File: src/rtl/pipe_pkg.sv
// rtl/pipe_pkg.sv - shared constants for the pipeline stage register
package pipe_pkg;

  localparam int PIPE_MAX_W = 256;
  localparam int PIPE_CNT_W = 16;
  localparam logic [PIPE_MAX_W-1:0] PIPE_NOP = '0;

endpackage

File: src/rtl/pipe_skid_entry.sv
// rtl/pipe_skid_entry.sv - one-deep overflow slot (valid bit plus payload)
module pipe_skid_entry
  import pipe_pkg::*;
#(
  parameter int WIDTH = 32
)(
  input  logic             clk,
  input  logic             rst,
  input  logic             load,
  input  logic             clear,
  input  logic [WIDTH-1:0] data,
  output logic             valid,
  output logic [WIDTH-1:0] q
);

  // clear wins over load so a flush can never leave a stale entry behind
  always_ff @(posedge clk) begin
    if (rst) begin
      valid <= 1'b0;
      q     <= PIPE_NOP[WIDTH-1:0];
    end else if (clear) begin
      valid <= 1'b0;
    end else if (load) begin
      valid <= 1'b1;
      q     <= data;
    end
  end

endmodule

File: src/rtl/pipe_stage_reg.sv
// rtl/pipe_stage_reg.sv - valid/ready pipeline register with optional skid slot
module pipe_stage_reg
  import pipe_pkg::*;
#(
  parameter int               WIDTH     = 32,
  parameter int               SKID      = 1,
  parameter logic [WIDTH-1:0] NOP_VALUE = PIPE_NOP[WIDTH-1:0],
  parameter int               CNT_W     = PIPE_CNT_W
)(
  input  logic             clk,
  input  logic             rst,
  input  logic             in_valid,
  output logic             in_ready,
  input  logic [WIDTH-1:0] in_data,
  output logic             out_valid,
  input  logic             out_ready,
  output logic [WIDTH-1:0] out_data,
  input  logic             flush,
  output logic [CNT_W-1:0] stall_cnt
);

  logic             xfer_in;
  logic             main_load;
  logic             skid_valid;
  logic [WIDTH-1:0] skid_data;

  assign xfer_in   = in_valid && in_ready;
  assign main_load = !out_valid || out_ready;

  generate
    if (SKID != 0) begin : g_skid
      logic skid_load;
      logic skid_clear;
      logic skid_next;
      logic rdy_q;

      // only capture when the main register is blocked by the downstream
      assign skid_load  = xfer_in && out_valid && !out_ready && !flush;
      assign skid_clear = flush || (main_load && skid_valid);

      always_comb begin
        skid_next = skid_valid;
        if (skid_clear)     skid_next = 1'b0;
        else if (skid_load) skid_next = 1'b1;
      end

      pipe_skid_entry #(.WIDTH(WIDTH)) u_skid (
        .clk   (clk),
        .rst   (rst),
        .load  (skid_load),
        .clear (skid_clear),
        .data  (in_data),
        .valid (skid_valid),
        .q     (skid_data)
      );

      always_ff @(posedge clk) begin
        if (rst) rdy_q <= 1'b1;
        else     rdy_q <= !skid_next;
      end

      assign in_ready = rdy_q;
    end else begin : g_noskid
      assign skid_valid = 1'b0;
      assign skid_data  = NOP_VALUE;
      assign in_ready   = !out_valid || out_ready;
    end
  endgenerate

  always_ff @(posedge clk) begin
    if (rst || flush) begin
      out_valid <= 1'b0;
      out_data  <= NOP_VALUE;
    end else if (main_load) begin
      if (skid_valid) begin
        out_valid <= 1'b1;
        out_data  <= skid_data;
      end else if (xfer_in) begin
        out_valid <= 1'b1;
        out_data  <= in_data;
      end else begin
        out_valid <= 1'b0;
        out_data  <= NOP_VALUE;
      end
    end
  end

  // back-pressure counter survives flush; only reset clears it
  always_ff @(posedge clk) begin
    if (rst) begin
      stall_cnt <= '0;
    end else if (out_valid && !out_ready && (stall_cnt != {CNT_W{1'b1}})) begin
      stall_cnt <= stall_cnt + 1'b1;
    end
  end

endmodule

File: config.mk
export PLATFORM = ihp-sg13g2
export DESIGN_NAME = pipe_stage_reg
export DESIGN_NICKNAME = d
export VERILOG_FILES = /design/src/rtl/pipe_pkg.sv /design/src/rtl/pipe_skid_entry.sv /design/src/rtl/pipe_stage_reg.sv
export SDC_FILE = /design/constraint.sdc
export NUM_CORES = 1
export LEC_CHECK = 0
export ABC_AREA = 1
export BUFFER_PORTS_ARGS = -buffer_cell sg13g2_buf_2
export CORE_ASPECT_RATIO = 0.7
export CORE_MARGIN = 20
export CORE_UTILIZATION = 50
export CTS_CLUSTER_SIZE = 7
export DETAILED_ROUTE_END_ITERATION = 8
export HOLD_SLACK_MARGIN = 0.03
export PLACE_DENSITY = 0.77
export SYNTH_ARGS = -nofsm -noshare
export SYNTH_HDL_FRONTEND = slang
export SYNTH_SLANG_ARGS = --single-unit
File: constraint.sdc
create_clock -name clk -period 1.5 [get_ports clk]
set_input_delay 0.075 -clock clk [delete_from_list [all_inputs] [get_ports clk]]
set_output_delay 0.075 -clock clk [all_outputs]
set_load 0.02 [all_outputs]
* Word level (Yosys, flattened, before mapping)
Cells that the tools add are included.
Widths: inputs -> output; s select.
** Word-level totals
- Register bits after elaboration :: 83
- Input bits :: 37
- Output and inout port bits :: 50
** Cells by class
- $add $sub $neg :: 1
- Eq/ne operators :: 1
- Mux-type cells :: 6
- Bitwise gates (word level) :: 1
- Reductions and logical operators :: 15
** Operator list (count)
- $mux 32 :: 2
- $add 16x1->16 const B :: 1
- $ne 16x16->1 const B :: 1
- $logic_and 1x1->1 :: 7
- $logic_not 1->1 :: 4
- $mux 1 :: 4
- $logic_or 1x1->1 :: 3
- $reduce_and 2->1 :: 1
- $not 1->1 :: 1

* Longest topological paths before layout
Gate-level depths: netlist of run 1.
- Word-level depth :: 7
- Depth in mapped cells :: 12

* Hierarchy
From an unflattened synthesis of run 1, not the netlist that was laid out.
** Second synthesis, totals
- Cell total of the unflattened synthesis :: 518
- Area, all modules :: 7896.3 um2
** Modules (own cells, without submodules)
- pipe_stage_reg :: instances 1, cells an instance 308, area each 4688.4 um2, seq. area each 2449.4 um2
- pipe_skid_entry :: instances 1, cells an instance 210, area each 3207.9 um2, seq. area each 1616.6 um2

* Worst setup path before layout of run 1
OpenSTA, ideal clock, no wires.
- Kind :: flip-flop to flip-flop
- Start :: register stall_cnt[1]
- End :: register stall_cnt[4]
- Setup time :: 121 ps
- Arrival :: 1326 ps
- Slack :: 54 ps
- Cell stages (with the launch flop) :: 13
- Path buffers :: 2
- Period minus slack after synthesis :: 1446 ps
- Cells stage by stage :: dfrbpq_1 nand2_2 nor3_2 nand4_1 nor3_2 nand3_1 nor3_2 nand3_1 buf_4 buf_16 nand2_2 nand2_2 a21oi_2
** Between the ends
- Word-level cells in the longest chain between the ends :: 2
** Ends and longest elaborated chain
- from (decl) :: RTL line pipe_stage_reg.sv:19 : output logic [CNT_W-1:0] stall_cnt
- from (signal assigned) :: RTL line pipe_stage_reg.sv:93 : stall_cnt <= stall_cnt + 1'b1;
- parallel branches: the longest is 2 deep, another holds $add 16x1->16
Parallel ways; which one is timed is not known.
A chain may end at the register's enable or synchronous reset.

* Final worst setup path of run 1
- Start :: register stall_cnt[1]
- End :: register stall_cnt[14]
The elaborated chain is that of the path after synthesis.

==> results of run 1 <==
-- registers in the layout, summed over array words and instances, names as in the netlist --
| register | flops |
|---|---|
| g_skid.u_skid.q | 32 |
| out_data | 32 |
| out_valid | 1 |
| stall_cnt | 16 |
| g_skid.u_skid.valid | 1 |
| in_ready | 1 |
-- placed cells by master, fill, tap and decap left out, drive strengths merged --
cell,synthesis,final
xnor2,3,3
nand2,30,30
nand3,8,8
dlygate4sd3,0,32
buf,36,194
nand3b,33,33
nor2b,4,4
nand4,1,1
tiehi,1,83
inv,52,65
nor2,11,11
and2,1,1
a21oi,112,112
nor3,8,8
dfrbpq,83,83
o21ai,64,64
-- power breakdown --
part / switching (mW) / internal (mW) / total, mW
sequential: 0.0142 / 3.05 / 3.06
clock: 0.735 / 1.62 / 2.36
combinational: 0.168 / 0.129 / 0.297
-- metrics by stage --
stage	setup TNS, ns	utilization	setup WS, ns	hold WS (ns)	area, sq um
after floorplan	0	-	0.0537	0.187	7900
after global placement	0	0.621	0.103	0.262	8790
after detailed placement	-0.556	0.621	-0.0630	0.265	8790
after CTS	-0.0358	0.739	-0.0106	-0.0500	10500
after global routing	-2.82	0.742	-0.197	-0.0339	10500
final	-1.60	0.742	-0.131	-0.0200	10500
-- cell type report --
cell class,instances,area [sq um],share of cell area
clock inverter,13,70.8,0.00674
multi-input combinational,275,2710,0.258
inverter,52,288,0.0275
sequential,83,4070,0.388
timing repair buffer,209,2010,0.192
tie,83,602,0.0573
clock buffer,17,749,0.0713
-- metal layers --
metal,GRT usage,share of wire
Metal5,0,0
Metal4,0,0.035
Metal3,0.126,0.42
Metal2,0.231,0.55
-- logic make-up (layout without fill, tap and decap cells) --
family          count (synthesis)  count (layout)  share of synthesized area
other cells                     1              83                   0.000993
compound gates                176             176                      0.220
simple gates                   96              96                      0.133
flops                          83              83                      0.556
buf+inv                        88             291                     0.0834
xor+xnor                        3               3                    0.00596
-- worst max-delay path by stage --
stage | from | depth (start not counted) | to | slack (ns)
after floorplan | stall_cnt[1] | 12 | stall_cnt[4] | 0.05
after global placement | stall_cnt[1] | 11 | stall_cnt[7] | 0.10
after detailed placement | stall_cnt[1] | 11 | stall_cnt[10] | -0.06
after CTS | stall_cnt[0] | 12 | stall_cnt[10] | -0.01
after global routing | stall_cnt[1] | 13 | stall_cnt[15] | -0.20
final | stall_cnt[1] | 13 | stall_cnt[14] | -0.13
-- timing repair --
action,4_1_cts,5_1_grt
gates cloned,0,0
endpoints found under the setup margin,16,16
setup buffers,34,3
pin swaps,8,15
hold endpoints to repair,70,6
gates resized for setup,14,17
-- worst reg2reg max path: stages, from the launching register on --
cell and delay, ns:
dfrbpq_2 0.19, nand2_2 0.07, nor3_2 0.12, buf_2 0.10, nand4_1 0.17, nor3_2 0.12
nand3_1 0.13, nor3_2 0.12, buf_1 0.10, buf_2 0.08, inv_2 0.03, nor2b_2 0.11
a21oi_2 0.09, nor3_2 0.08
==> flow_summary.json, run 1 <==
{
  "outcome": "complete, but fails checks",
  "violations": "hold timing, fanout limit, setup timing",
  "io_buffers": 86,
  "fp.dieH_microns": 141,
  "ys_top_cells_by_count": "110 x a21oi_1, 83 x dfrbpq_1, 64 x o21ai_1",
  "worst-r2r-setup-slack_ns": -0.13,
  "reg2regPathDepth": 13,
  "ys_warn_count": 1,
  "core-area_sq_um": 14200,
  "clock_path_buffers": 2,
  "totalWireLength_microns": 16400,
  "worstHoldStart": "rst",
  "vias": 3908,
  "root_buffer": "buf_8",
  "wl_metal2_microns": 8980,
  "syn_area_sq_um": 7310,
  "path_buf_inv": 4,
  "setup_slack_ns": -0.131,
  "grt_pass1_vias": 3918,
  "cp_top_family": "simple AND/OR/NAND/NOR gates",
  "drive_gt1_frac": 0.206,
  "slew_viol_final": 0,
  "maxCapViolations": 0,
  "fmax_ghz": 0.613,
  "leakagePower_nw": 305,
  "min_period_over_period": 1.09,
  "synth.area.top_cells": "dfrbpq_1 56%, a21oi_1 14%, o21ai_1 7.9%, nand3b_1 5.7%, inv_1 3.8%",
  "hold_buffers": 32,
  "power.density_nw_per_um2": 544,
  "hold_depth": 2,
  "drcViolationCount": 0,
  "hold_viol": 6,
  "worstPathMaxFanout": 4,
  "synth_cell_type_count": 23,
  "crit_chain": "nand2_2, nor3_2, buf_2, nand4_1, nor3_2, nand3_1, nor3_2, buf_1, buf_2, inv_2, nor2b_2, a21oi_2, nor3_2",
  "worstSetupEndpointType": "register",
  "tightest_slew_ns": 0.230,
  "slew_headroom": 0.908,
  "drt-pass1-iter-count": 4,
  "place_hpwl_microns": 11300,
  "peakVddDrop_mv": 5.96,
  "cts_tree": "done",
  "fillerInstances": 620,
  "die_w_microns": 184,
  "min_to": "stall_cnt[12]",
  "synthToLayoutAreaGrowth_pct": 43.8,
  "finalCriticalPeriod_ns": 1.63,
  "numCtsBuffers": 17,
  "layoutNonFillerInstCount": 732,
  "worstHoldPathType": "in -> reg",
  "cp_slowest_cell": "dfrbpq_2",
  "synth_flop_cell": "dfrbpq_1",
  "reg2reg_from": "stall_cnt[1]",
  "cts_max_level": 4,
  "syn_avg_cell_area_sq_um": 16.3,
  "wl_metal4_microns": 571,
  "die_area_sq_um": 26000,
  "slowest_delay_ns": 0.19,
  "drt-initial-drc-count": 242,
  "antenna_found_initial": 0,
  "required_ns": 1.67,
  "vias_per_cell": 5.34,
  "worstPathArrival_ns": 1.80,
  "wl_per_cell_microns": 22.4,
  "worstSetupPathType": "reg -> reg",
  "wl_metal3_microns": 6820,
  "grt_pass1_wl_microns": 25300,
  "grt.total_usage": 0.0859,
  "tap_cells": 0,
  "antennaDiodeCount": 0,
  "rows": 26,
  "setup-violations-final": 16,
  "syn_inst": 447,
  "fin_skew_ns": 0.00782,
  "synth.most_common_cell": "a21oi_1",
  "rsz0062_at_grt": "true",
  "grt_max_degree": 17,
  "ys_seq_area_frac": 0.556,
  "synth_area_leader_cell": "dfrbpq_1",
  "critPathMostFrequentCell": "nor3_2",
  "power_mw": 5.71,
  "path_clk_slew_ns": 0.03,
  "nets": 758,
  "synth_top_area_frac": 0.556,
  "floorplan.initialDensity": 0.516,
  "cts_sinks": 83,
  "clock_latency_ns": 0.30,
  "grt.overflow.total": 0,
  "dp_cells": 638,
  "ant_nets": 0,
  "fin_hold_ws_ns": -0.0200,
  "place_congestion": 0.515,
  "drv_fanout": 1,
  "rr_endpoint": "stall_cnt[14]",
  "start_kind": "register",
  "synth-seq-cells": 83,
  "num_io_pins": 87
}
Note: power is estimated with default switching activity, not from simulation.
==> inputs of run 2 (changes only) <==
CELL_PAD_IN_SITES_DETAIL_PLACEMENT = 1   (was not set)
CELL_PAD_IN_SITES_GLOBAL_PLACEMENT = 1   (was not set)
CORE_UTILIZATION = 39   (was 50)
PLACE_DENSITY = 0.76   (was 0.77)
==> run 2 against run 1 <==
Compared with the run above:
- the run ends with fanout limit, setup timing unresolved
- global-route usage decreased by 0.64 points
- highest routed layer unchanged
- register-to-register slack worse by 0.10 ns
- core utilization decreased by 15 points
- combinational power increased by 6%
- flip-flop and latch count stayed put
- clock power about the same
- critical path depth rose by 6
- sequential share of layout area shrank 0.42 points
==> flow_summary.json, run 2 (synthesis gave the netlist of run 1 again) <==
{
  "worst-r2r-setup-slack_ns": -0.23,
  "place_hpwl_microns": 13500,
  "power_mw": 5.75,
  "fmax_ghz": 0.578,
  "path_buf_inv": 12,
  "layoutNonFillerInstCount": 739,
  "multi_input_area_sq_um": 2740,
  "setup-violations-final": 16,
  "antenna_found_initial": 0,
  "dp_slack_ns": -0.130,
  "ant_nets": 0,
  "place_congestion": 0.509,
  "rows": 29,
  "grt_max_degree": 17,
  "tightest_slew_ns": 0.567,
  "min_to": "out_data[17]",
  "root_buffer": "buf_8",
  "critPathMostFrequentCell": "buf_1",
  "worstPathMaxFanout": 3,
  "fin_hold_ws_ns": 0.0528,
  "drcViolationCount": 0,
  "num_io_pins": 87,
  "rr_endpoint": "stall_cnt[5]",
  "core-area_sq_um": 17900,
  "crit_chain": "nand2_2, nor3_2, buf_1, buf_1, buf_1, buf_1, buf_1, buf_1, buf_1, buf_1, buf_1, buf_1, buf_1, buf_1, nand2_2, nor3_2, nand2_2, nand2_2, a21oi_2",
  "power.density_nw_per_um2": 542,
  "grt.overflow.total": 0,
  "regArea_sq_um": 4070,
  "nets": 765,
  "wl_metal2_microns": 10700,
  "rsz0062_at_grt": "true",
  "hold_depth": 4,
  "maxCapViolations": 0,
  "worstPathArrival_ns": 1.91,
  "wl_metal3_microns": 8190,
  "grt.total_usage": 0.0795,
  "fillerInstances": 1209,
  "finalCriticalPeriod_ns": 1.73,
  "vias_per_cell": 5.24,
  "leakagePower_nw": 448,
  "grt_pass1_wl_microns": 28700,
  "peakVddDrop_mv": 5.75,
  "reg2reg_from": "stall_cnt[1]",
  "synthToLayoutAreaGrowth_pct": 45.3,
  "grt_pass1_vias": 4231,
  "dp_cells": 641,
  "min_period_over_period": 1.15,
  "final_common_cell": "a21oi_1",
  "clock_path_buffers": 2,
  "setup_slack_ns": -0.232,
  "cts_max_level": 4,
  "clock_latency_ns": 0.30,
  "cts_tree": "done",
  "numCtsBuffers": 17,
  "drt-pass1-iter-count": 4,
  "worstSetupPathType": "reg -> reg",
  "violations": "fanout limit, setup timing",
  "fin_skew_ns": 0.00573,
  "cp.depth": 19,
  "floorplan.initialDensity": 0.408,
  "cts_sinks": 83,
  "path_clk_slew_ns": 0.03,
  "tns_ns": -2.16,
  "final_cell_mix": "102 x a21oi_1, 94 x buf_2, 84 x buf_1, 83 x tiehi, 80 x dfrbpq_1",
  "vias": 3875,
  "tap_cells": 0,
  "start_kind": "register",
  "slew_viol_final": 0,
  "die_w_microns": 204,
  "reg2regPathDepth": 19,
  "outcome": "complete, but fails checks",
  "worstHoldStart": "out_ready",
  "wl_metal4_microns": 241,
  "io_buffers": 86,
  "die_area_sq_um": 31500,
  "antennaDiodeCount": 0,
  "drive_gt1_frac": 0.218,
  "cp_top_family": "buffers and inverters",
  "worstHoldPathType": "in -> reg",
  "required_ns": 1.68,
  "totalWireLength_microns": 19100,
  "wl_per_cell_microns": 25.8,
  "largest_registers": "g_skid.u_skid.q x32, out_data x32, stall_cnt x16",
  "slowest_delay_ns": 0.19,
  "slew_headroom": 0.774,
  "drt-initial-drc-count": 182,
  "fp.dieH_microns": 155,
  "cp_slowest_cell": "dfrbpq_2",
  "drv_fanout": 1,
  "hold_viol": 0,
  "worstSetupEndpointType": "register"
}
-- run 2: where the power goes --
group	internal, mW	switching, mW	total [mW]
Clock	1.62	0.753	2.37
Sequential	3.05	0.0150	3.06
Combinational	0.138	0.178	0.316
Total	4.80	0.946	5.75
-- run 2: area by class of cell --
cell class / instances / area share
sequential: 83 / 0.383
multi-input combinational: 275 / 0.258
timing repair buffer: 216 / 0.198
clock buffer: 17 / 0.0706
tie: 83 / 0.0567
inverter: 52 / 0.0272
clock inverter: 13 / 0.00666
-- run 2: worst min-delay path: cells and delay by family --
kind	cells	cell delay, ns
buffers and inverters	1	0.06
AOI/OAI and AO/OA	2	0.12
and+or+nand+nor	1	0.06
-- run 2: metal layers --
| metal | vias up | GRT usage | part of all wire |
|---|---|---|---|
| Metal1 | 2070 | - | - |
| Metal2 | 1768 | 0.204 | 0.56 |
| Metal3 | 37 | 0.124 | 0.43 |
| Metal4 | 0 | 0 | 0.013 |
| Metal5 | - | 0 | 0 |
-- run 2: repair_timing --
item                                    4_1_cts  5_1_grt
hold endpoints to repair                     70        6
pin swaps                                     8       15
setup buffers                                23       18
endpoints found under the setup margin       16       20
resized for setup                            18       23
hold buffers                                 32        1
-- run 2: how the worst max path moves through the flow --
| stage | from | endpoint |
|---|---|---|
| 5_1_grt | stall_cnt[1] | stall_cnt[5] |
| 3_3_place_gp | stall_cnt[1] | stall_cnt[15] |
| 4_1_cts | stall_cnt[0] | stall_cnt[10] |
| 3_5_place_dp | stall_cnt[0] | stall_cnt[10] |
| 2_1_floorplan | stall_cnt[1] | stall_cnt[4] |
| 6_report | stall_cnt[1] | stall_cnt[5] |
-- run 2: per-stage QoR --
step	cell area, sq um	utilization
2_1_floorplan	7900	-
3_3_place_gp	8850	0.494
3_5_place_dp	8850	0.494
4_1_cts	10400	0.582
5_1_grt	10600	0.594
6_report	10600	0.594
==> inputs of run 3 (changes only) <==
--- a/constraint.sdc
+++ b/constraint.sdc
@@ -3,2 +3,2 @@
 set_output_delay 0.075 -clock clk [all_outputs]
-set_load 0.02 [all_outputs]
+set_load 0.05 [all_outputs]
==> run 3 against run 2 <==
Compared with the run above:
- the flow still finishes with violations (fanout limit, setup timing)
- fmax is 0.51% higher
- critical endpoint is now stall_cnt[7]
- sequential power hardly changed
- first-iteration DRC count is 20% higher
- die area stayed put
- flip-flop and latch count stayed put
- final area is 0.31% lower
- cell count is 0.41% higher
- core utilization is 0.18 points lower
==> flow_summary.json, run 3 (synthesis gave the netlist of run 1 again) <==
{
  "clock_path_buffers": 2,
  "tightest_slew_ns": 0.238,
  "worstPathArrival_ns": 1.90,
  "dp_slack_ns": -0.0569,
  "min_period_over_period": 1.15,
  "totalWireLength_microns": 19300,
  "die_w_microns": 204,
  "maxCapViolations": 0,
  "floorplan.initialDensity": 0.408,
  "setup-violations-final": 16,
  "io_buffers": 86,
  "leakagePower_nw": 444,
  "place_congestion": 0.500,
  "drt-pass1-iter-count": 4,
  "worst-r2r-setup-slack_ns": -0.22,
  "drcViolationCount": 0,
  "worstPathMaxFanout": 8,
  "dp_cells": 634,
  "violations": "fanout limit, setup timing",
  "worstHoldPathType": "in -> reg",
  "power.density_nw_per_um2": 546,
  "vias_per_cell": 5.47,
  "drt-initial-drc-count": 219,
  "final_common_cell": "a21oi_1",
  "tap_cells": 0,
  "finalCriticalPeriod_ns": 1.72,
  "reg2reg_from": "stall_cnt[1]",
  "nets": 766,
  "drv_fanout": 1,
  "antenna_found_initial": 0,
  "peakVddDrop_mv": 20.5,
  "rsz0062_at_grt": "true",
  "cts_max_level": 4,
  "largest_registers": "g_skid.u_skid.q x32, out_data x32, stall_cnt x16",
  "core-area_sq_um": 17900,
  "setup_slack_ns": -0.223,
  "start_kind": "register",
  "worstSetupEndpointType": "register",
  "cts_tree": "done",
  "slew_viol_final": 0,
  "root_buffer": "buf_8",
  "outcome": "complete, but fails checks",
  "fp.dieH_microns": 155,
  "synthToLayoutAreaGrowth_pct": 44.9,
  "rr_endpoint": "stall_cnt[7]",
  "grt_max_degree": 17,
  "min_to": "out_data[26]",
  "required_ns": 1.67,
  "worstHoldStart": "in_valid",
  "grt.overflow.total": 0,
  "fmax_ghz": 0.580,
  "vias": 4056,
  "drive_gt1_frac": 0.205,
  "fin_skew_ns": 0.00663,
  "antennaDiodeCount": 0,
  "numCtsBuffers": 17,
  "worstSetupPathType": "reg -> reg",
  "grt_pass1_wl_microns": 28400,
  "grt.total_usage": 0.0786,
  "final_cell_mix": "103 x a21oi_1, 93 x buf_1, 91 x buf_2, 83 x tiehi, 79 x dfrbpq_1",
  "hold_viol": 0,
  "die_area_sq_um": 31500,
  "place_hpwl_microns": 13200,
  "hold_depth": 5,
  "num_io_pins": 87,
  "ant_nets": 0,
  "grt_pass1_vias": 4244,
  "layoutNonFillerInstCount": 742,
  "wl_per_cell_microns": 26.0,
  "path_clk_slew_ns": 0.03,
  "cts_sinks": 83,
  "reg2regPathDepth": 12,
  "slew_headroom": 0.905,
  "rows": 29,
  "clock_latency_ns": 0.30
}
## run 3: cell types whose count changed in the layout (fill, tap and decap cells not counted), moves of 2 or more
cell / delta
buf_2: -3
nor2b_1: +2
buf_1: +9
inv_2: -2
buf_8: -2
nor2b_2: -2
## run 3: critical path, stage by stage, from the launching register on
cell and delay (ns):
dfrbpq_2 0.19, nand2_2 0.08, nor3_2 0.10, nand4_1 0.17
nor3_2 0.15, nand3_1 0.18, nor3_2 0.13, nand3_1 0.17
buf_2 0.14, buf_8 0.10, nand3_1 0.07, nand2_1 0.07
nor2b_1 0.06
## run 3: worst max-delay path by stage
stage / cells past startpoint / to / start
after floorplan: 12 / stall_cnt[4] / stall_cnt[3]
after global placement: 11 / stall_cnt[6] / stall_cnt[1]
after detailed placement: 11 / stall_cnt[11] / stall_cnt[1]
after CTS: 12 / stall_cnt[1] / stall_cnt[2]
after global routing: 12 / stall_cnt[7] / stall_cnt[1]
final: 12 / stall_cnt[7] / stall_cnt[1]
## run 3: area by class of cell
cell class	instances	area [sq um]
Tie cell	83	602
Sequential cell	83	4070
Fill cell	1219	7300
Clock inverter	13	70.8
Inverter	52	290
Timing Repair Buffer	217	2060
Multi-Input combinational cell	275	2720
Clock buffer	19	764
## run 3: where the power goes
group | switching (mW) | internal (mW) | total [mW]
combinational | 0.209 | 0.132 | 0.341
clock | 0.745 | 1.64 | 2.38
sequential | 0.0147 | 3.05 | 3.06
## run 3: what timing repair did
item                                    4_1_cts  5_1_grt
endpoints found under the hold margin        70        0
setup buffers                                32       17
cloned                                        0        0
pin swaps                                     4        5
endpoints found under the setup margin       14       16
gates resized for setup                      14       15
hold buffers                                 33        0
## run 3: metal layers
layer,global-route usage,wire length (microns)
Metal5,0,4
Metal4,0.00114,675
Metal3,0.116,7830
Metal2,0.208,10800
## run 3: metrics by stage
stage | util | hold slack [ns] | setup TNS [ns] | power, mW | area (sq um)
after detailed placement | 0.490 | 0.272 | -0.396 | 3.36 | 8770
after CTS | 0.583 | 0.127 | -0.0573 | 5.81 | 10400
final | 0.592 | 0.138 | -2.62 | 5.78 | 10600
after global placement | 0.490 | 0.266 | 0 | 3.35 | 8770
after floorplan | - | 0.187 | 0 | 3.25 | 7910
after global routing | 0.592 | 0.141 | -4.55 | 5.94 | 10600
